**config.mk**
```make
export PLATFORM = ihp-sg13g2
export DESIGN_NAME = uart_rx_frame_flat
export DESIGN_NICKNAME = d
export VERILOG_FILES = /design/src/rtl/uart_rx_frame_if.sv /design/src/rtl/uart_rx_frame.sv /design/src/flat_wrapper.sv
export SDC_FILE = /design/constraint.sdc
export NUM_CORES = 1
export LEC_CHECK = 0
export BUFFER_PORTS_ARGS = -buffer_cell sg13g2_buf_4
export CAP_MARGIN = 0
export CORE_ASPECT_RATIO = 2
export CORE_MARGIN = 35
export CORE_UTILIZATION = 39
export CTS_BUF_LIST = sg13g2_buf_8
export DETAILED_ROUTE_END_ITERATION = 8
export PLACE_DENSITY_LB_ADDON = 0.08
export SLEW_MARGIN = 15
export SYNTH_ARGS = -nofsm -noshare
export SYNTH_HDL_FRONTEND = slang
export SYNTH_SLANG_ARGS = --single-unit
```
**constraint.sdc**
```tcl
create_clock -name sys_clk -period 1.45 [get_ports sys_clk]
set_clock_uncertainty 0.15 [all_clocks]
set_input_delay 0.145 -clock sys_clk [delete_from_list [all_inputs] [get_ports sys_clk]]
set_output_delay 0.145 -clock sys_clk [all_outputs]
set_load 0.02 [all_outputs]
```
**src/rtl/uart_rx_frame_if.sv**
```systemverilog
// uart_rx_frame_if: receiver-to-decoder result bundle
//   master: driven by uart_rx_frame
//   slave : seen by the command decoder
//   rx_valid   1-cycle pulse, the other fields were just updated
//   rx_byte    last received data word, LSB = first bit on the wire
//   frame_err  last frame had a stop bit sampled low
//   parity_err last frame failed the parity check
//   busy       receiver is inside a frame
interface uart_rx_frame_if #(parameter int DATA_BITS = 8);
    logic                 rx_valid;
    logic [DATA_BITS-1:0] rx_byte;
    logic                 frame_err;
    logic                 parity_err;
    logic                 busy;
    modport master(output rx_valid, rx_byte, frame_err, parity_err, busy);
    modport slave(input rx_valid, rx_byte, frame_err, parity_err, busy);
endinterface

```
**src/rtl/uart_rx_frame.sv**
```systemverilog
// uart_rx_frame: UART receiver with false-start rejection, 3-sample majority vote,
//   framing and optional parity checking.
//   Optional feature macro: UART_RX_PARITY_EN (one parity bit after the data).
//   sys_clk    system clock, rising edge
//   sys_rst_n  asynchronous active-low reset
//   rx_data    asynchronous serial line, idles high
//   rx_if      result bundle (master): rx_valid, rx_byte, frame_err, parity_err, busy
module uart_rx_frame #(
    parameter int CLK_FRE    = 50,
    parameter int BAUD_RATE  = 115200,
    parameter int DATA_BITS  = 8,
    parameter int STOP_BITS  = 1,
    parameter int PARITY_ODD = 0
) (
    input  logic              sys_clk,
    input  logic              sys_rst_n,
    input  logic              rx_data,
    uart_rx_frame_if.master   rx_if
);
    localparam int BAUD_MAX = CLK_FRE * 1000000 / BAUD_RATE;
    localparam int MID      = BAUD_MAX / 2;
    localparam int CW       = $clog2(BAUD_MAX);

    typedef enum logic [2:0] {
        IDLE,
        START,
        DATA,
`ifdef UART_RX_PARITY_EN
        PARITY,
`endif
        STOP
    } state_t;

    state_t               state;
    logic [1:0]           sync;
    logic                 rx_d;
    logic [CW-1:0]        b_cnt;
    logic [3:0]           cnt;
    logic [1:0]           smp;
    logic [DATA_BITS-1:0] shreg;
    logic                 ferr;
`ifdef UART_RX_PARITY_EN
    logic                 par;
`endif

    logic rx_s, vote, b_dec, b_end;
    assign rx_s  = sync[1];
    assign vote  = (smp[0] & smp[1]) | (smp[0] & rx_s) | (smp[1] & rx_s);
    assign b_dec = b_cnt == CW'(MID + 1);
    assign b_end = b_cnt == CW'(BAUD_MAX - 1);
    assign rx_if.busy = state != IDLE;

    always_ff @(posedge sys_clk or negedge sys_rst_n) begin
        if (!sys_rst_n) begin
            sync             <= 2'b11;
            rx_d             <= 1'b1;
            state            <= IDLE;
            b_cnt            <= '0;
            cnt              <= '0;
            smp              <= '0;
            shreg            <= '0;
            ferr             <= 1'b0;
`ifdef UART_RX_PARITY_EN
            par              <= 1'b0;
`endif
            rx_if.rx_valid   <= 1'b0;
            rx_if.rx_byte    <= '0;
            rx_if.frame_err  <= 1'b0;
            rx_if.parity_err <= 1'b0;
        end else begin
            sync           <= {sync[0], rx_data};
            rx_d           <= rx_s;
            rx_if.rx_valid <= 1'b0;
            // held at 0 while idle, so it is cleared on entry to START
            b_cnt <= (state == IDLE || b_end) ? '0 : b_cnt + 1'b1;
            if (b_cnt == CW'(MID - 1)) smp[0] <= rx_s;
            if (b_cnt == CW'(MID)) smp[1] <= rx_s;
            case (state)
                IDLE: if (rx_d && !rx_s) begin
                    state <= START;
                    ferr  <= 1'b0;
                end
                START: if (b_dec && vote) state <= IDLE;
                else if (b_end) begin
                    state <= DATA;
                    cnt   <= '0;
                end
                DATA: begin
                    if (b_dec) shreg <= {vote, shreg[DATA_BITS-1:1]};
                    if (b_end) begin
                        cnt <= (cnt == 4'(DATA_BITS - 1)) ? '0 : cnt + 1'b1;
`ifdef UART_RX_PARITY_EN
                        if (cnt == 4'(DATA_BITS - 1)) state <= PARITY;
`else
                        if (cnt == 4'(DATA_BITS - 1)) state <= STOP;
`endif
                    end
                end
`ifdef UART_RX_PARITY_EN
                PARITY: begin
                    if (b_dec) par <= vote;
                    if (b_end) state <= STOP;
                end
`endif
                STOP: if (b_dec) begin
                    // leave on the last vote, without waiting for bit end, to catch back-to-back frames
                    if (cnt == 4'(STOP_BITS - 1)) begin
                        state            <= IDLE;
                        rx_if.rx_valid   <= 1'b1;
                        rx_if.rx_byte    <= shreg;
                        rx_if.frame_err  <= ferr | ~vote;
`ifdef UART_RX_PARITY_EN
                        rx_if.parity_err <= ((^shreg) ^ par) != 1'(PARITY_ODD);
`else
                        rx_if.parity_err <= 1'b0;
`endif
                    end else ferr <= ferr | ~vote;
                end else if (b_end) cnt <= cnt + 1'b1;
                default: state <= IDLE;
            endcase
        end
    end
endmodule
```
**src/flat_wrapper.sv**
```systemverilog
// flat-port wrapper written by rule: the top's interface ports become plain ports
module uart_rx_frame_flat 
#(
    parameter int CLK_FRE    = 50,
    parameter int BAUD_RATE  = 115200,
    parameter int DATA_BITS  = 8,
    parameter int STOP_BITS  = 1,
    parameter int PARITY_ODD = 0
)
  (sys_clk, sys_rst_n, rx_data, rx_if_rx_valid, rx_if_rx_byte, rx_if_frame_err, rx_if_parity_err, rx_if_busy);
  uart_rx_frame_if #(.DATA_BITS(DATA_BITS)) rx_if_i ();
  input  logic sys_clk;
  input  logic sys_rst_n;
  input  logic rx_data;
  output wire logic [$bits(rx_if_i.rx_valid)-1:0] rx_if_rx_valid;
  output wire logic [$bits(rx_if_i.rx_byte)-1:0] rx_if_rx_byte;
  output wire logic [$bits(rx_if_i.frame_err)-1:0] rx_if_frame_err;
  output wire logic [$bits(rx_if_i.parity_err)-1:0] rx_if_parity_err;
  output wire logic [$bits(rx_if_i.busy)-1:0] rx_if_busy;
  assign rx_if_rx_valid = rx_if_i.rx_valid;
  assign rx_if_rx_byte = rx_if_i.rx_byte;
  assign rx_if_frame_err = rx_if_i.frame_err;
  assign rx_if_parity_err = rx_if_i.parity_err;
  assign rx_if_busy = rx_if_i.busy;
  uart_rx_frame #(.CLK_FRE(CLK_FRE), .BAUD_RATE(BAUD_RATE), .DATA_BITS(DATA_BITS), .STOP_BITS(STOP_BITS), .PARITY_ODD(PARITY_ODD)) u_core (.sys_clk(sys_clk), .sys_rst_n(sys_rst_n), .rx_data(rx_data), .rx_if(rx_if_i));
endmodule
```
**ihp-sg13g2_excerpts/config.mk**
```make
# Excerpt of ihp-sg13g2/config.mk
# A value set with ?= is a default, which the design's own settings replace.
export DONT_USE_CELLS += \
sg13g2_lgcp_1 \
sg13g2_sighold \
sg13g2_slgcp_1 \
sg13g2_dfrbp_2
export MIN_ROUTING_LAYER    ?= Metal2
export MAX_ROUTING_LAYER    ?= Metal5
```
**ihp-sg13g2_excerpts/tech.lef**
```lef
# Excerpt of ihp-sg13g2/lef/sg13g2_tech.lef
LAYER Metal1
  TYPE ROUTING ;
  DIRECTION HORIZONTAL ;
  PITCH 0.42 ;
  WIDTH 0.16 ;
END Metal1
LAYER Metal2
  TYPE ROUTING ;
  DIRECTION VERTICAL ;
  PITCH 0.48 ;
  WIDTH 0.20 ;
END Metal2
LAYER Metal3
  TYPE ROUTING ;
  DIRECTION HORIZONTAL ;
  PITCH 0.42 ;
  WIDTH 0.20 ;
END Metal3
LAYER Metal4
  TYPE ROUTING ;
  DIRECTION VERTICAL ;
  PITCH 0.48 ;
  WIDTH 0.20 ;
END Metal4
LAYER Metal5
  TYPE ROUTING ;
  DIRECTION HORIZONTAL ;
  PITCH 0.42 ;
  WIDTH 0.20 ;
END Metal5
# Excerpt of ihp-sg13g2/lef/sg13g2_stdcell.lef
SITE CoreSite
  CLASS CORE ;
  SIZE 0.48 BY 3.78 ;
END CoreSite
```
**ihp-sg13g2_excerpts/setRC.tcl**
```tcl
# Excerpt of ihp-sg13g2/setRC.tcl
# kohm/um and pF/um, for estimates until the routed wires are extracted.
set_layer_rc -layer Metal2 -resistance 2.53519E-03 -capacitance 1.69121E-04
set_layer_rc -layer Metal3 -resistance 1.54329E-03 -capacitance 1.82832E-04
set_layer_rc -layer Metal4 -resistance 6.31424E-04 -capacitance 1.66454E-04
set_layer_rc -layer Metal5 -resistance 6.84051E-04 -capacitance 8.57431E-05
set_wire_rc -signal -resistance 2.07259E-03 -capacitance 1.73072E-04
set_wire_rc -clock -resistance 2.48603E-03 -capacitance 1.44812E-04
```
**ihp-sg13g2_excerpts/cells.lib**
```liberty
/* Parts of the Liberty data used for synthesis and timing (excerpt, values as in the source).
   Cells: for some kinds of gate, the type with the most instances after synthesis of the first run.
   Some cells of the worst setup path after layout of the first run are included. Some of that
   path's arcs have their delay table, in full. Where several tables fit an arc's edges, the slowest
   sets its delay; tables that set no delay on this path are left out. The other tables are samples,
   cut to their first index points. Other cells, attributes and tables are omitted. */
/* ihp-sg13g2/lib/sg13g2_stdcell_typ_1p20V_25C.lib */
library (sg13g2_stdcell_typ_1p20V_25C) {
  delay_model : table_lookup;
  capacitive_load_unit (1,pf);
  leakage_power_unit : "1pW";
  time_unit : "1ns";
  voltage_unit : "1V";
  input_threshold_pct_fall : 50;
  input_threshold_pct_rise : 50;
  nom_temperature : 25;
  nom_voltage : 1.2;
  output_threshold_pct_fall : 50;
  output_threshold_pct_rise : 50;
  slew_lower_threshold_pct_fall : 20;
  slew_lower_threshold_pct_rise : 20;
  slew_upper_threshold_pct_fall : 80;
  slew_upper_threshold_pct_rise : 80;
  operating_conditions (sg13g2_stdcell_typ_1p20V_25C) {
    process : 1;
    temperature : 25;
    voltage : 1.2;
  }
  lu_table_template (TIMING_DELAY_7x7ds1) {
    variable_1 : input_net_transition;
    variable_2 : total_output_net_capacitance;
  }
  power_lut_template (passive_POWER_7x1ds1) {
    variable_1 : input_transition_time;
  }
  cell (sg13g2_a22oi_1) {
    area : 10.8486;
    pin (Y) {
      direction : "output";
      function : "!((A1*A2)+(B1*B2))";
      max_capacitance : 0.3;
      timing () {
        related_pin : "A2";
        timing_sense : negative_unate;
        timing_type : combinational;
        when : "(A1 * B1)";
        cell_rise (TIMING_DELAY_7x7ds1) {
          index_1 ("0.0186, 0.0966, 0.174, 0.3294, 0.6408, 1.263, 2.5074");
          index_2 ("0.001, 0.0234, 0.039, 0.0648, 0.108, 0.18, 0.3");
          values ( \
            "0.0613914, 0.19217, 0.281642, 0.430346, 0.678371, 1.09188, 1.78201", \
            "0.0914372, 0.225951, 0.315976, 0.46448, 0.713476, 1.12657, 1.81727", \
            "0.110246, 0.254308, 0.345001, 0.493732, 0.742196, 1.15669, 1.84546", \
            "0.135567, 0.304329, 0.400462, 0.552075, 0.801306, 1.21529, 1.90483", \
            "0.166234, 0.383976, 0.495571, 0.660718, 0.918833, 1.33579, 2.02576", \
            "0.19977, 0.497113, 0.636707, 0.833165, 1.12242, 1.56313, 2.26241", \
            "0.24372, 0.647254, 0.836079, 1.09066, 1.4424, 1.95054, 2.70573" \
          );
        }
      }
    }
    pin (A1) {
      direction : "input";
      capacitance : 0.00310361;
    }
    pin (A2) {
      direction : "input";
      capacitance : 0.00309569;
    }
    pin (B1) {
      direction : "input";
      capacitance : 0.00303787;
    }
    pin (B2) {
      direction : "input";
      capacitance : 0.00301539;
    }
  }
  cell (sg13g2_dfrbpq_1) {
    area : 48.9888;
    cell_leakage_power : 510.516;
    pin (Q) {
      direction : "output";
      function : "IQ";
      max_capacitance : 0.3;
      timing () {
        related_pin : "CLK";
        timing_sense : non_unate;
        timing_type : rising_edge;
        cell_fall (TIMING_DELAY_7x7ds1) {
          index_1 ("0.0186, 0.0966, 0.174, 0.3294, 0.6408, 1.263, 2.5074");
          index_2 ("0.001, 0.0234, 0.039, 0.0648, 0.108, 0.18, 0.3");
          values ( \
            "0.154285, 0.209118, 0.243731, 0.300859, 0.396453, 0.555453, 0.820278", \
            "0.191894, 0.246853, 0.281603, 0.338701, 0.434144, 0.593605, 0.857955", \
            "0.217177, 0.272107, 0.306819, 0.363899, 0.459339, 0.618299, 0.883161", \
            "0.253708, 0.308658, 0.343414, 0.400468, 0.495945, 0.654813, 0.919667", \
            "0.304544, 0.359502, 0.394272, 0.451322, 0.546755, 0.705678, 0.97054", \
            "0.373717, 0.428682, 0.463415, 0.520528, 0.615938, 0.774976, 1.03977", \
            "0.460282, 0.51517, 0.549932, 0.607023, 0.702482, 0.861511, 1.12629" \
          );
        }
      }
    }
    pin (CLK) {
      direction : "input";
      capacitance : 0.00276968;
      internal_power () {
        rise_power (passive_POWER_7x1ds1) {
          index_1 ("0.0186, 0.0966");
          values ( \
            "0.0110468, 0.0106605" \
          );
        }
      }
    }
    pin (D) {
      direction : "input";
      capacitance : 0.00141962;
    }
    pin (RESET_B) {
      direction : "input";
      capacitance : 0.00508666;
    }
    ff (IQ,IQN) {
      clear : "RESET_B'";
      clocked_on : "CLK";
      next_state : "D";
    }
  }
  cell (sg13g2_mux2_1) {
    area : 18.144;
    cell_leakage_power : 246.339;
    pin (X) {
      direction : "output";
      function : "(!S*A0)+(S*A1)";
      max_capacitance : 0.3;
    }
    pin (A0) {
      direction : "input";
      capacitance : 0.00278055;
    }
    pin (A1) {
      direction : "input";
      capacitance : 0.00288461;
    }
    pin (S) {
      direction : "input";
      capacitance : 0.00505031;
    }
  }
  cell (sg13g2_o21ai_1) {
    area : 9.072;
    cell_leakage_power : 126.64;
    pin (Y) {
      direction : "output";
      function : "!((A1+A2)*B1)";
      max_capacitance : 0.3;
    }
    pin (A1) {
      direction : "input";
      capacitance : 0.00337155;
    }
    pin (A2) {
      direction : "input";
      capacitance : 0.0033406;
    }
    pin (B1) {
      direction : "input";
      capacitance : 0.00320963;
    }
  }
  cell (sg13g2_or4_1) {
    area : 14.5152;
    pin (X) {
      direction : "output";
      function : "(A+B+C+D)";
      max_capacitance : 0.3;
      timing () {
        related_pin : "A";
        timing_sense : positive_unate;
        timing_type : combinational;
        cell_fall (TIMING_DELAY_7x7ds1) {
          index_1 ("0.0186, 0.0966, 0.174, 0.3294, 0.6408, 1.263, 2.5074");
          index_2 ("0.001, 0.0234, 0.039, 0.0648, 0.108, 0.18, 0.3");
          values ( \
            "0.186325, 0.273292, 0.314355, 0.376627, 0.47518, 0.635858, 0.90263", \
            "0.21251, 0.299456, 0.341238, 0.403, 0.501472, 0.662333, 0.928837", \
            "0.231399, 0.318971, 0.360401, 0.422785, 0.520952, 0.681753, 0.948369", \
            "0.259576, 0.349301, 0.391453, 0.454151, 0.552887, 0.713769, 0.980452", \
            "0.297874, 0.392412, 0.436033, 0.500334, 0.599201, 0.760749, 1.0277", \
            "0.342544, 0.448359, 0.494647, 0.560988, 0.661532, 0.823234, 1.09098", \
            "0.390952, 0.517973, 0.570618, 0.642783, 0.748923, 0.912335, 1.18113" \
          );
        }
      }
    }
    pin (A) {
      direction : "input";
      capacitance : 0.00258785;
    }
    pin (B) {
      direction : "input";
      capacitance : 0.00249715;
    }
    pin (C) {
      direction : "input";
      capacitance : 0.00246439;
    }
    pin (D) {
      direction : "input";
      capacitance : 0.00238229;
    }
  }
}
```
# ---- Word-level counts from Yosys, hierarchy flattened
# Index checks and enable logic that the tools add are counted.
dict set report word_totals {
  regBits 40
  input_bits 3
  output_inout_bits 12
  wordCells 77
}
dict set report op_classes {
  add_sub_neg 2
  eq_ne 19
  mux 23
  n_bitwise 7
  reduce_logical 14
}
# cell count
set ops {}
lappend ops {{equality test 9 x 8 -> 1 bit (second input constant)} 3}
lappend ops {{2-to-1 mux 4 bit} 6}
lappend ops {{2-to-1 mux 3 bit} 7}
lappend ops {{inequality test 2 x 1 -> 1 bit (second input constant)} 6}
lappend ops {{one-hot mux 3 bit (4 select lines)} 1}
lappend ops {{one-hot mux 4 bit (3 select lines)} 1}
lappend ops {{AND reduction 6 bit} 2}
lappend ops {{adder 9 x 1 -> 9 bit (second input constant)} 1}
lappend ops {{equality test 9 bit (second input constant)} 1}
lappend ops {{2-to-1 mux 9 bit} 1}
lappend ops {{inequality test 2 bit (second input constant)} 4}
lappend ops {{equality test 3 x 2 -> 1 bit (second input constant)} 2}
lappend ops {{2-to-1 mux 1 bit} 6}
lappend ops {{nonzero test 3 bit} 2}
lappend ops {{adder 4 x 1 -> 4 bit (second input constant)} 1}
lappend ops {{equality test 4 x 3 -> 1 bit (second input constant)} 1}
lappend ops {{zero test 4 bit} 1}
lappend ops {{AND reduction 4 bit} 1}
lappend ops {{bitwise AND 1 bit} 3}
lappend ops {{equality test 3 x 1 -> 1 bit (second input constant)} 1}
lappend ops {{zero test 3 bit} 1}
lappend ops {{inequality test 3 x 1 -> 1 bit (second input constant)} 1}
lappend ops {{OR 1 bit} 3}
lappend ops {{AND reduction 3 bit} 1}
lappend ops {{other kinds (7)} 8}

# ---- Logic depth before layout (Yosys ltp)
# Gate-level depths: netlist of the first run.
dict set report depth {
  depth_word 8
  depth_mapped 7
  mapped_depth_nobuf 5
}

# ---- Worst setup path after synthesis of the first run
# OpenSTA, ideal clock, no wires.
dict set report synth_path {
  path_type {reg2reg}
  startpoint {reg u_core.b_cnt[0]}
  endpoint {reg u_core.cnt[0]}
  setup_ps 124
  arrival_time_ps 902
  required_time_ps 1176
  slack_ps 274
  stages_incl_launch_ff 7
  path_buffers 1
  synth_period_minus_slack_ps 1176
  path_cell_list {dfrbpq_1 > nand2b_1 > or4_1 > or2_1 > buf_4 > o21ai_1 > o21ai_1}
}
dict set report synth_via {
  elab_chain_len 4
  elab_cells_between_ends 9
  cone_classes {eq/ne (7); reduce/logical (2)}
}
# element line_no
set synth_rtl {}
lappend synth_rtl {{start, declared} uart_rx_frame.sv:37} ;# logic [CW-1:0] b_cnt;
lappend synth_rtl {{start signal, assigned} uart_rx_frame.sv:75} ;# b_cnt <= (state == IDLE || b_end) ? '0 : b_cnt + 1'b1;
lappend synth_rtl {{equality test 9 x 8 -> 1 bit} uart_rx_frame.sv:49} ;# assign b_dec = b_cnt == CW'(MID + 1);
lappend synth_rtl {{logical AND 1 bit} uart_rx_frame.sv:83} ;# START: if (b_dec && vote) state <= IDLE;
lappend synth_rtl {{inequality test 2 bit (no source line)} -}
lappend synth_rtl {{AND reduction 6 bit (no source line) (*)} -}
lappend synth_rtl {{end signal, assigned} uart_rx_frame.sv:91} ;# cnt <= (cnt == 4'(DATA_BITS - 1)) ? '0 : cnt + 1'b1;
lappend synth_rtl {{end signal, assigned} uart_rx_frame.sv:118} ;# end else if (b_end) cnt <= cnt + 1'b1;
lappend synth_rtl {{end, declared} uart_rx_frame.sv:38} ;# logic [3:0] cnt;
# Mark *: on every way between the ends. The rest lies on a longest branch, timed or not.
# A chain may end at the register's enable or synchronous reset.

# ---- Final worst setup path of the first run
dict set report layout_path {
  startpoint {reg u_core.b_cnt[1]}
  endpoint {reg u_core.state[0]}
}
dict set report layout_via {
  elab_chain_len 4
  elab_cells_between_ends 9
  cone_classes {eq/ne (5); mux (2); reduce/logical (2)}
}
# element line_no
set layout_rtl {}
lappend layout_rtl {{equality test 9 x 8 -> 1 bit} uart_rx_frame.sv:49}
lappend layout_rtl {{logical AND 1 bit} uart_rx_frame.sv:83}
lappend layout_rtl {{inequality test 3 x 1 -> 1 bit (no source line) or 2-to-1 mux 3 bit (tied branches)} -}
lappend layout_rtl {{AND reduction 6 bit (no source line) or one-hot mux 3 bit (4 select lines) (tied branches)} -}
lappend layout_rtl {{end signal, assigned} uart_rx_frame.sv:57} ;# state <= IDLE;
lappend layout_rtl {{end signal, assigned} uart_rx_frame.sv:83}
lappend layout_rtl {{end signal, assigned} uart_rx_frame.sv:85} ;# state <= DATA;
lappend layout_rtl {{end, declared} uart_rx_frame.sv:34} ;# state_t state;
# Parallel ways exist; a longest one is shown, timed or not.

# ---- The excerpt's cells in the synthesized netlist of the first run
# cell count area_um2
set synth_cell_usage {}
lappend synth_cell_usage {dfrbpq_1 39 1910.6}
lappend synth_cell_usage {mux2_1 17 308.4}
lappend synth_cell_usage {o21ai_1 13 117.9}
lappend synth_cell_usage {or4_1 2 29.0}
lappend synth_cell_usage {a22oi_1 2 21.7}
lappend synth_cell_usage {{other types (25)} 86 820.1}
lappend synth_cell_usage {{all cells} 159 3207.8}

# ---- Worst setup path after layout of the first run, arc by arc
# Loads are pin plus wire capacitance. Wire resistance can move a delay away from a plain table lookup.
dict set report layout_path_start {
  path_type {reg2reg}
  launch_clock_arrival_ns 0.1688
}
# cell arc edge_in_out input_wire_delay_ns input_transition_ns load_cap_pF cell_delay_ns
set layout_path_arcs {}
lappend layout_path_arcs {dfrbpq_1 CLK->Q rise->fall 0.0000 0.0261 0.0270 0.2204}
lappend layout_path_arcs {nand2b_1 A_N->Y fall->fall 0.0004 0.0884 0.0127 0.1417}
lappend layout_path_arcs {or4_1 A->X fall->fall 0.0001 0.0888 0.0271 0.3063}
lappend layout_path_arcs {o21ai_1 A2->Y fall->rise 0.0005 0.1147 0.0050 0.1226}
lappend layout_path_arcs {nand4_1 D->Y rise->fall 0.0000 0.0961 0.0043 0.1350}
lappend layout_path_arcs {a22oi_1 A2->Y fall->rise 0.0000 0.0936 0.0064 0.1224}
dict set report layout_capture {
  arrival_time_ns 1.2184
  required_time_ns 1.3338
  slack_ns 0.1153
}

==> impl_metrics.py, run 1 <==
metrics = {
    "timing": {
        "rsz0062_at_grt": "no",
        "setup_viol": 0,
        "worst_slack_ns": 0.115,
        "hold_ws_ns": 0.0377,
        "tightest_slew_ns": 0.242,
        "post-route-period-util_pct": 92.0,
        "drv_fanout": 0,
        "fin_setup_tns_ns": 0,
        "finalHoldViolations": 0,
        "relSlewSlack_pct": 90.4,
        "max_clock_freq_mhz": 749,
        "slew_viol_final": 0,
        "finalCriticalPeriod_ns": 1.33,
    },
    "global_route": {
        "grt_overflow": 0,
        "top_usage_layer": "Metal2",
        "grt_usage_pct": 2.97,
        "metal2_usage_pct": 8.13,
        "antenna_found_initial": 0,
        "grt_max_degree": 9,
        "use_metal4_pct": 0.221,
        "grt_pass1_wl_mm": 8.25,
        "use_metal3_pct": 3.99,
        "grt_pass1_vias": 1265,
    },
    "power": {
        "vdd_drop_max_v": 0.00274,
        "p_total_mw": 2.50,
        "pwr-share-seq_pct": 64.1,
        "pwr-share-clk_pct": 29.3,
        "swShare_pct": 16.2,
        "leakage_nw": 294,
        "power_density_mw_per_mm2": 687,
        "intPower_mw": 2.09,
        "comb_power_share_pct": 6.6,
        "p_sw_uw": 406,
    },
    "finish": {
        "design_area_mm2": 0.00364,
        "drive_gt1_share_pct": 14.8,
        "fin_nets": 193,
        "fin_util_pct": 45.7,
        "fillCellCount": 460,
        "syn_to_final_growth_pct": 13.5,
        "final_cells": 189,
        "diodes": 0,
    },
    "floorplanning": {
        "die-area_mm2": 0.0266,
        "coreArea_mm2": 0.00796,
        "chipWidth_um": 134,
        "initial_core_util_pct": 40.3,
        "rows": 33,
        "n_tap_cell": 0,
        "die_h_um": 198,
        "io_pins": 15,
    },
    "cts": {
        "cts_buffer_depth": 2,
        "clkSinkCount": 39,
        "cts_tree": "built",
        "clock-root-buffer": "buf_8",
        "clkTransAtPathRegs_ns": 0.03,
        "clock_latency_ns": 0.17,
        "cts_max_level": 3,
        "cts_setup_buffers": 0,
        "cts_made_buffers": 9,
    },
    "critical_path": {
        "r2r_end": "u_core.state[0]",
        "slowest_delay_ns": 0.31,
        "arrival_ns": 1.22,
        "critPathMaxFanout": 7,
        "rr_startpoint": "u_core.b_cnt[1]",
        "endpoint_kind": "flip-flop",
        "critical_path_buf_inv_count": 0,
        "worst-setup-path-type": "reg -> reg",
        "slowest_stage": "or4_1",
        "startpoint_type": "flip-flop",
        "critPathRequiredTime_ns": 1.33,
        "worstRegToRegCells": 5,
        "cpLargestDelayFamily": "simple AND/OR/NAND/NOR gates",
        "crit_chain": "nand2b_1 -> or4_1 -> o21ai_1 -> nand4_1 -> a22oi_1",
        "r2r_slack_ns": 0.12,
    },
    "place": {
        "place.gp.congestion": 0.480,
        "dp.cells": 178,
        "io_buffer_count": 13,
        "postPlaceCellArea_mm2": 0.00340,
        "dp_slack_ns": 0.102,
        "dp_hpwl_mm": 4.07,
    },
    "min_path": {
        "hp-class": "in -> async",
    },
    "routing": {
        "vias": 1192,
        "viasPerCell": 6.31,
        "wl_per_cell_um": 27.2,
        "drtIter0Drc": 76,
        "drc": 0,
        "drtAntennaViolNets": 0,
        "wirelength_mm": 5.15,
        "firstDrtPassIters": 4,
    },
    "status": {
        "status": "finished, final reports clean",
    },
    "synth": {
        "synthesis.instances": 159,
        "synth_top_cell_area_share_pct": 59.6,
        "syn_avg_cell_area_um2": 20.2,
        "yosys_warnings": 1,
        "synth_seq_cells": 39,
        "yosysSeqAreaShare_pct": 59.6,
        "yosysTopAreaCell": "dfrbpq_1",
        "yosys-top-cells-area": "dfrbpq_1 60%, mux2_1 9.6%, o21ai_1 3.7%",
        "synth_nets": 162,
        "syn_area_mm2": 0.00321,
        "synth.distinct_cells": 30,
    },
    "job": {
        "cap_viol_max_count": 0,
    },
}
[cell usage in the layout (no fill, tap or decap), types with 3 or more instances in the layout]
cell type  Yosys  routed
nor2_1        13      12
xor2_1         4       4
dfrbpq_1      39      39
buf_4          3      13
nor3_1         6       6
nand4_1        4       4
xnor2_1        3       3
nand2b_1       5       5
a21oi_1        5       5
nand3_1        6       6
o21ai_1       13      13
nand2_1        8       8
mux2_1        17      17
buf_1          2      11
inv_1         10      11
buf_8          1       9
[final cells by class]
type / count / area (um^2) / area share [%]
clock inverter: 1 / 5.44 / 0.149
sequential: 39 / 1910 / 52.5
tie: 1 / 7.26 / 0.199
inverter: 10 / 54.4 / 1.49
multi-input combinational: 103 / 1160 / 31.8
timing repair buffer: 26 / 294 / 8.07
clock buffer: 9 / 212 / 5.83
[synthesized netlist by cell type, drive strengths merged]
cell type  count
nor3           6
nand4          4
nand2          9
inv           10
and4           1
or3            1
nor2          13
or4            2
xor2           4
a22oi          2
and2           2
xnor2          3
dfrbpq        39
mux2          17
o21ai         13
a21oi          5
nor4           3
a21o           2
nand3          6
tielo          1
or2            2
nor2b          2
nand2b         6
buf            6
[metal layers]
metal	part of all wire, %	up-vias	wire (um)
Metal3	36	26	1880
Metal1	-	643	-
Metal4	4.0	0	204
Metal5	0	-	0
Metal2	60	523	3070
[cell families after synthesis]
kind of cell    share of synthesized area (%)
other cells                             0.226
mux                                      9.62
flops                                    59.6
buf+inv                                  4.24
xor+xnor                                 3.17
simple gates                             16.6
compound gates                           6.56
[power groups by stage]
stage | Sequential [mW] | Clock (mW) | Combinational, mW
after floorplan | 1.60 | 0 | 0.147
after global placement | 1.61 | 0 | 0.161
after detailed placement | 1.61 | 0 | 0.163
after CTS | 1.60 | 0.750 | 0.167
after global routing | 1.61 | 0.788 | 0.187
final | 1.60 | 0.732 | 0.166
[how the worst max path moves through the flow]
stage,from,to,slack [ns],depth (start not counted)
after floorplan,u_core.b_cnt[0],u_core.cnt[0],0.27,6
after global placement,u_core.b_cnt[2],u_core.shreg[0],0.09,5
after detailed placement,u_core.b_cnt[2],u_core.shreg[1],0.10,5
after CTS,u_core.b_cnt[2],u_core.shreg[3],0.09,5
after global routing,u_core.b_cnt[1],u_core.state[0],0.01,5
final,u_core.b_cnt[1],u_core.state[0],0.12,5
[registers in the layout (all words and copies together) (netlist names)]
register,flops
u_core.b_cnt,9
u_core.rx_if.rx_byte,8
u_core.shreg,8
u_core.cnt,4
u_core.smp,2
u_core.state,2
u_core.sync,2
u_core.ferr,1
u_core.rx_d,1
u_core.rx_if.frame_err,1
u_core.rx_if.rx_valid,1
[what timing repair did]
item,in CTS,in global routing
hold buffers,1,0
resized for setup,0,1
endpoints found under the setup margin,0,1
hold endpoints to repair,1,0
(Power assumes the default switching activity.)
==> run 2, diff against run 1 <==
--- a/config.mk
+++ b/config.mk
@@ -9,7 +9,7 @@
 export CAP_MARGIN = 0
 export CORE_ASPECT_RATIO = 2
 export CORE_MARGIN = 35
-export CORE_UTILIZATION = 39
+export CORE_UTILIZATION = 40
 export CTS_BUF_LIST = sg13g2_buf_8
 export DETAILED_ROUTE_END_ITERATION = 8
 export PLACE_DENSITY_LB_ADDON = 0.08
==> run 2 against run 1 <==
Against the previous run:
- combinational power grew 4%
- worst hold slack lost 0.0066 ns
- wire length grew 2.3%
- critical path type unchanged
- flip-flop and latch count is the same
- final area grew 0.80%
- die area shrank 1.4%
- via count grew 1.5%
==> impl_metrics.py, run 2 (synthesis results as in run 1) <==
metrics = {
    "routing": {
        "wirelength_mm": 5.27,
        "drtAntennaViolNets": 0,
        "drc": 0,
        "wl_per_cell_um": 27.3,
        "drtIter0Drc": 57,
        "viasPerCell": 6.27,
        "vias": 1210,
        "firstDrtPassIters": 4,
    },
    "floorplanning": {
        "rows": 32,
        "io_pins": 15,
        "die_h_um": 197,
        "die-area_mm2": 0.0262,
        "chipWidth_um": 133,
        "coreArea_mm2": 0.00761,
        "initial_core_util_pct": 42.2,
        "n_tap_cell": 0,
    },
    "cts": {
        "clkSinkCount": 39,
        "cts_buffer_depth": 2,
        "clock-root-buffer": "buf_8",
        "cts_tree": "built",
        "clkTransAtPathRegs_ns": 0.03,
        "cts_max_level": 3,
        "cts_setup_buffers": 0,
        "clock_latency_ns": 0.17,
        "cts_made_buffers": 9,
    },
    "timing": {
        "fin_setup_tns_ns": 0,
        "finalHoldViolations": 0,
        "post-route-period-util_pct": 92.7,
        "slew_viol_final": 0,
        "rsz0062_at_grt": "no",
        "tightest_slew_ns": 0.223,
        "drv_fanout": 0,
        "worst_slack_ns": 0.106,
        "setup_viol": 0,
        "relSlewSlack_pct": 91.1,
        "finalCriticalPeriod_ns": 1.34,
        "max_clock_freq_mhz": 744,
    },
    "finish": {
        "regMostFlops": "u_core.b_cnt",
        "fin_nets": 197,
        "drive_gt1_share_pct": 14.5,
        "design_area_mm2": 0.00367,
        "diodes": 0,
        "top_regs": "u_core.b_cnt (9), u_core.rx_if.rx_byte (8), u_core.shreg (8)",
        "layout_common_cells": "39 x dfrbpq_1, 17 x mux2_1, 15 x buf_1",
        "final_cells": 193,
        "largest_register_ffs": 9,
        "syn_to_final_growth_pct": 14.4,
        "final_common_cell": "dfrbpq_1",
    },
    "place": {
        "dp_slack_ns": 0.113,
        "dp.cells": 182,
        "dp_hpwl_mm": 4.10,
        "io_buffer_count": 13,
        "place.gp.congestion": 0.470,
        "postPlaceCellArea_mm2": 0.00343,
    },
    "min_path": {
        "hp-class": "in -> async",
    },
    "power": {
        "leakage_nw": 266,
        "power_density_mw_per_mm2": 683,
        "p_total_mw": 2.51,
        "vdd_drop_max_v": 0.00650,
    },
    "critical_path": {
        "critPathMaxFanout": 8,
        "worst-setup-path-type": "reg -> reg",
        "startpoint_type": "flip-flop",
        "slowest_delay_ns": 0.21,
        "endpoint_kind": "flip-flop",
        "crit_path_start": "u_core.b_cnt[2]",
        "rr_startpoint": "u_core.b_cnt[2]",
        "critPathRequiredTime_ns": 1.35,
        "crit_chain": "nand2b_2 -> nor4_2 -> nand4_1 -> buf_2 -> mux2_1",
        "slowest_stage": "nor4_2",
        "r2r_slack_ns": 0.11,
        "worstRegToRegCells": 5,
        "arrival_ns": 1.25,
    },
    "global_route": {
        "grt_pass1_wl_mm": 8.14,
        "antenna_found_initial": 0,
        "grt_overflow": 0,
        "grt_max_degree": 9,
        "grt_usage_pct": 2.92,
        "grt_pass1_vias": 1219,
    },
    "status": {
        "status": "finished, final reports clean",
    },
    "job": {
        "cap_viol_max_count": 0,
    },
}
==> run 2: cell count changes in the layout (fill, tap and decap cells not counted) <==
| cell | delta |
|---|---|
| buf_1 | +4 |
==> run 2: area by class of cell <==
cell class              instances  area (um^2)
clock inverters                 1         5.44
tie cells                       1         7.26
fillers                       443         3940
flip-flops and latches         39         1910
multi-input cells             103         1160
clock buffers                   9          212
repair buffers                 30          323
inverters                      10         54.4
==> run 2: critical path: cells and delay by family (launching register included) <==
kind / cells / cell delay (ns)
flops: 1 / 0.20
buf+inv: 1 / 0.18
simple gates: 3 / 0.54
mux: 1 / 0.16
==> run 2: routing by layer <==
layer / wire length, um / global-route usage, % / share of wire [%]
Metal2: 3150 / 8.04 / 60
Metal3: 2000 / 4.03 / 38
Metal4: 115 / 0 / 2.2
Metal5: 0 / 0 / 0
==> run 2: metrics by stage <==
step / hold WS, ns / util [%]
3_5_place_dp: 0.0380 / 45.1
4_1_cts: 0.0327 / 48.2
2_1_floorplan: 0.0336 / -
5_1_grt: 0.0341 / 48.3
6_report: 0.0311 / 48.3
3_3_place_gp: 0.0349 / 45.1
==> run 2: path summary, 6_finish.rpt <==
check,endpoint
min reg2reg,u_core.sync[1]
min,u_core.b_cnt[7]
max in group asynchronous,u_core.smp[0]
min in group sys_clk,u_core.sync[1]
max reg2reg,u_core.shreg[6]
max,u_core.shreg[6]
==> run 2: timing repair <==
item / CTS / global route
gates resized for setup: 0 / 1
hold buffers: 1 / 0
hold endpoints to repair: 1 / 0
endpoints found under the setup margin: 0 / 1
==> run 2: report_power, final <==
group | switching, mW | total, mW | internal, mW
logic | 0.0877 | 0.172 | 0.0839
registers | 0.0458 | 1.60 | 1.56
clock network | 0.276 | 0.733 | 0.457
==> run 3, diff against run 2 <==
--- a/config.mk
+++ b/config.mk
@@ -12,7 +12,7 @@
 export CORE_UTILIZATION = 40
 export CTS_BUF_LIST = sg13g2_buf_8
 export DETAILED_ROUTE_END_ITERATION = 8
-export PLACE_DENSITY_LB_ADDON = 0.08
+export PLACE_DENSITY_LB_ADDON = 0.05
 export SLEW_MARGIN = 15
 export SYNTH_ARGS = -nofsm -noshare
 export SYNTH_HDL_FRONTEND = slang
==> run 3 against run 2 <==
Against the previous run:
- global-route usage increased by 0.076 points
- highest routed layer unchanged
- clock power decreased by 2%
- critical path depth unchanged
- worst hold slack improved by 0.0076 ns
- via count increased by 0.83%
- non-clock buffer count decreased by 3
- total power decreased by 0.77%
- critical path type unchanged
- worst setup slack got worse by 0.0076 ns
- sequential power about the same
==> impl_metrics.py, run 3 (synthesis results as in run 1) <==
metrics = {
    "finish": {
        "final_cells": 190,
        "drive_gt1_share_pct": 14.2,
        "regMostFlops": "u_core.b_cnt",
        "largest_register_ffs": 9,
        "fillCellCount": 435,
        "syn_to_final_growth_pct": 13.6,
        "top_regs": "u_core.b_cnt (9), u_core.rx_if.rx_byte (8), u_core.shreg (8)",
        "layout_common_cells": "39 x dfrbpq_1, 17 x mux2_1, 13 x nor2_1, 13 x o21ai_1, 13 x buf_4",
        "design_area_mm2": 0.00365,
        "fin_nets": 194,
        "diodes": 0,
        "final_common_cell": "dfrbpq_1",
    },
    "global_route": {
        "grt_overflow": 0,
        "grt_usage_pct": 2.99,
        "grt_pass1_wl_mm": 8.35,
        "antenna_found_initial": 0,
        "grt_pass1_vias": 1246,
        "grt_max_degree": 9,
    },
    "routing": {
        "drc": 0,
        "wirelength_mm": 5.29,
        "vias": 1220,
        "metal3WireLength_mm": 1.96,
        "firstDrtPassIters": 4,
        "drt-metal2-wl_mm": 3.25,
        "wl_metal4_um": 80,
        "drtAntennaViolNets": 0,
        "wl_per_cell_um": 27.8,
        "drtIter0Drc": 61,
        "viasPerCell": 6.42,
    },
    "timing": {
        "fin_setup_tns_ns": 0,
        "slew_viol_final": 0,
        "post-route-period-util_pct": 93.2,
        "drv_fanout": 0,
        "rsz0062_at_grt": "no",
        "tightest_slew_ns": 0.227,
        "finalCriticalPeriod_ns": 1.35,
        "relSlewSlack_pct": 90.9,
        "setup_viol": 0,
        "finalHoldViolations": 0,
        "max_clock_freq_mhz": 740,
    },
    "floorplanning": {
        "die-area_mm2": 0.0262,
        "chipWidth_um": 133,
        "rows": 32,
        "coreArea_mm2": 0.00761,
        "die_h_um": 197,
        "io_pins": 15,
        "initial_core_util_pct": 42.2,
        "n_tap_cell": 0,
    },
    "critical_path": {
        "r2r_slack_ns": 0.1,
        "endpoint_kind": "flip-flop",
        "critPathRequiredTime_ns": 1.35,
        "r2r_end": "u_core.cnt[2]",
        "critPathMaxFanout": 8,
        "startpoint_type": "flip-flop",
        "rr_startpoint": "u_core.b_cnt[0]",
        "arrival_ns": 1.25,
        "worst-setup-path-type": "reg -> reg",
        "cp_common_cell": "o21ai_1",
        "worstRegToRegCells": 5,
        "slowest_delay_ns": 0.30,
        "slowest_stage": "or4_1",
        "crit_chain": "nand2b_1 -> or4_1 -> or2_1 -> o21ai_1 -> o21ai_1",
    },
    "place": {
        "io_buffer_count": 13,
        "place.gp.congestion": 0.464,
        "dp.cells": 179,
        "dp_hpwl_mm": 4.14,
        "postPlaceCellArea_mm2": 0.00341,
    },
    "job": {
        "cap_viol_max_count": 0,
    },
    "min_path": {
        "hp-class": "in -> async",
    },
    "cts": {
        "cts_max_level": 3,
        "clock-root-buffer": "buf_8",
        "cts_buffer_depth": 2,
        "clkSinkCount": 39,
        "clock_latency_ns": 0.17,
        "clkTransAtPathRegs_ns": 0.03,
        "cts_made_buffers": 9,
        "cts_tree": "built",
    },
    "power": {
        "vdd_drop_max_v": 0.00452,
        "power_density_mw_per_mm2": 682,
        "leakage_nw": 269,
    },
    "status": {
        "status": "finished, final reports clean",
    },
}
run 3: worst max path at each step:
stage                          from                      end  slack [ns]  cells after the start
floorplan           u_core.b_cnt[0]            u_core.cnt[0]        0.27                      6
global placement      u_core.cnt[2]  u_core.rx_if.rx_byte[2]        0.11                      5
detailed placement    u_core.cnt[2]  u_core.rx_if.rx_byte[2]         0.1                      5
CTS                 u_core.b_cnt[0]            u_core.cnt[2]        0.09                      5
global route        u_core.b_cnt[0]            u_core.cnt[2]     0.00006                      5
finish              u_core.b_cnt[0]            u_core.cnt[2]         0.1                      5
run 3: power by group:
group	total (mW)	internal (mW)	switching [mW]
combinational	0.162	0.0798	0.0826
sequential	1.61	1.56	0.0487
clock	0.720	0.456	0.263
total	2.49	2.09	0.394
run 3: layer usage:
| metal | share of wire [%] | vias up | global-route usage, % |
|---|---|---|---|
| Metal1 | - | 642 | - |
| Metal5 | 0 | - | 0 |
| Metal2 | 61 | 558 | 8.53 |
| Metal3 | 37 | 20 | 3.91 |
| Metal4 | 1.5 | 0 | 0 |
run 3: critical path: cells and delay by family, from the launching register on:
family / cells / cell delay (ns)
AND/OR/NAND/NOR: 3 / 0.62
AO/OA/AOI/OAI: 2 / 0.20
flip-flops: 1 / 0.26
run 3: final cells by class:
cell class	count	area (um^2)	area share, %
flip-flops and latches	39	1910	52.4
multi-input cells	103	1150	31.7
repair buffers	27	301	8.26
clock buffers	9	212	5.82
inverters	10	54.4	1.49
tie cells	1	7.26	0.199
clock inverters	1	5.44	0.149
run 3: stage by stage:
step	setup slack, ns	hold WS (ns)	power [mW]	utilization (%)
final	0.0988	0.0388	2.49	47.9
after global routing	0.0000574	0.0243	2.57	47.9
after CTS	0.0949	0.0345	2.51	47.9
after detailed placement	0.0979	0.0388	1.78	44.8
after global placement	0.113	0.0366	1.78	44.8
after floorplan	0.274	0.0336	1.75	-
run 3: what timing repair did:
action,CTS,global route
hold endpoints to repair,1,0
gates resized for setup,0,0
hold buffers,1,0
setup buffers,0,0
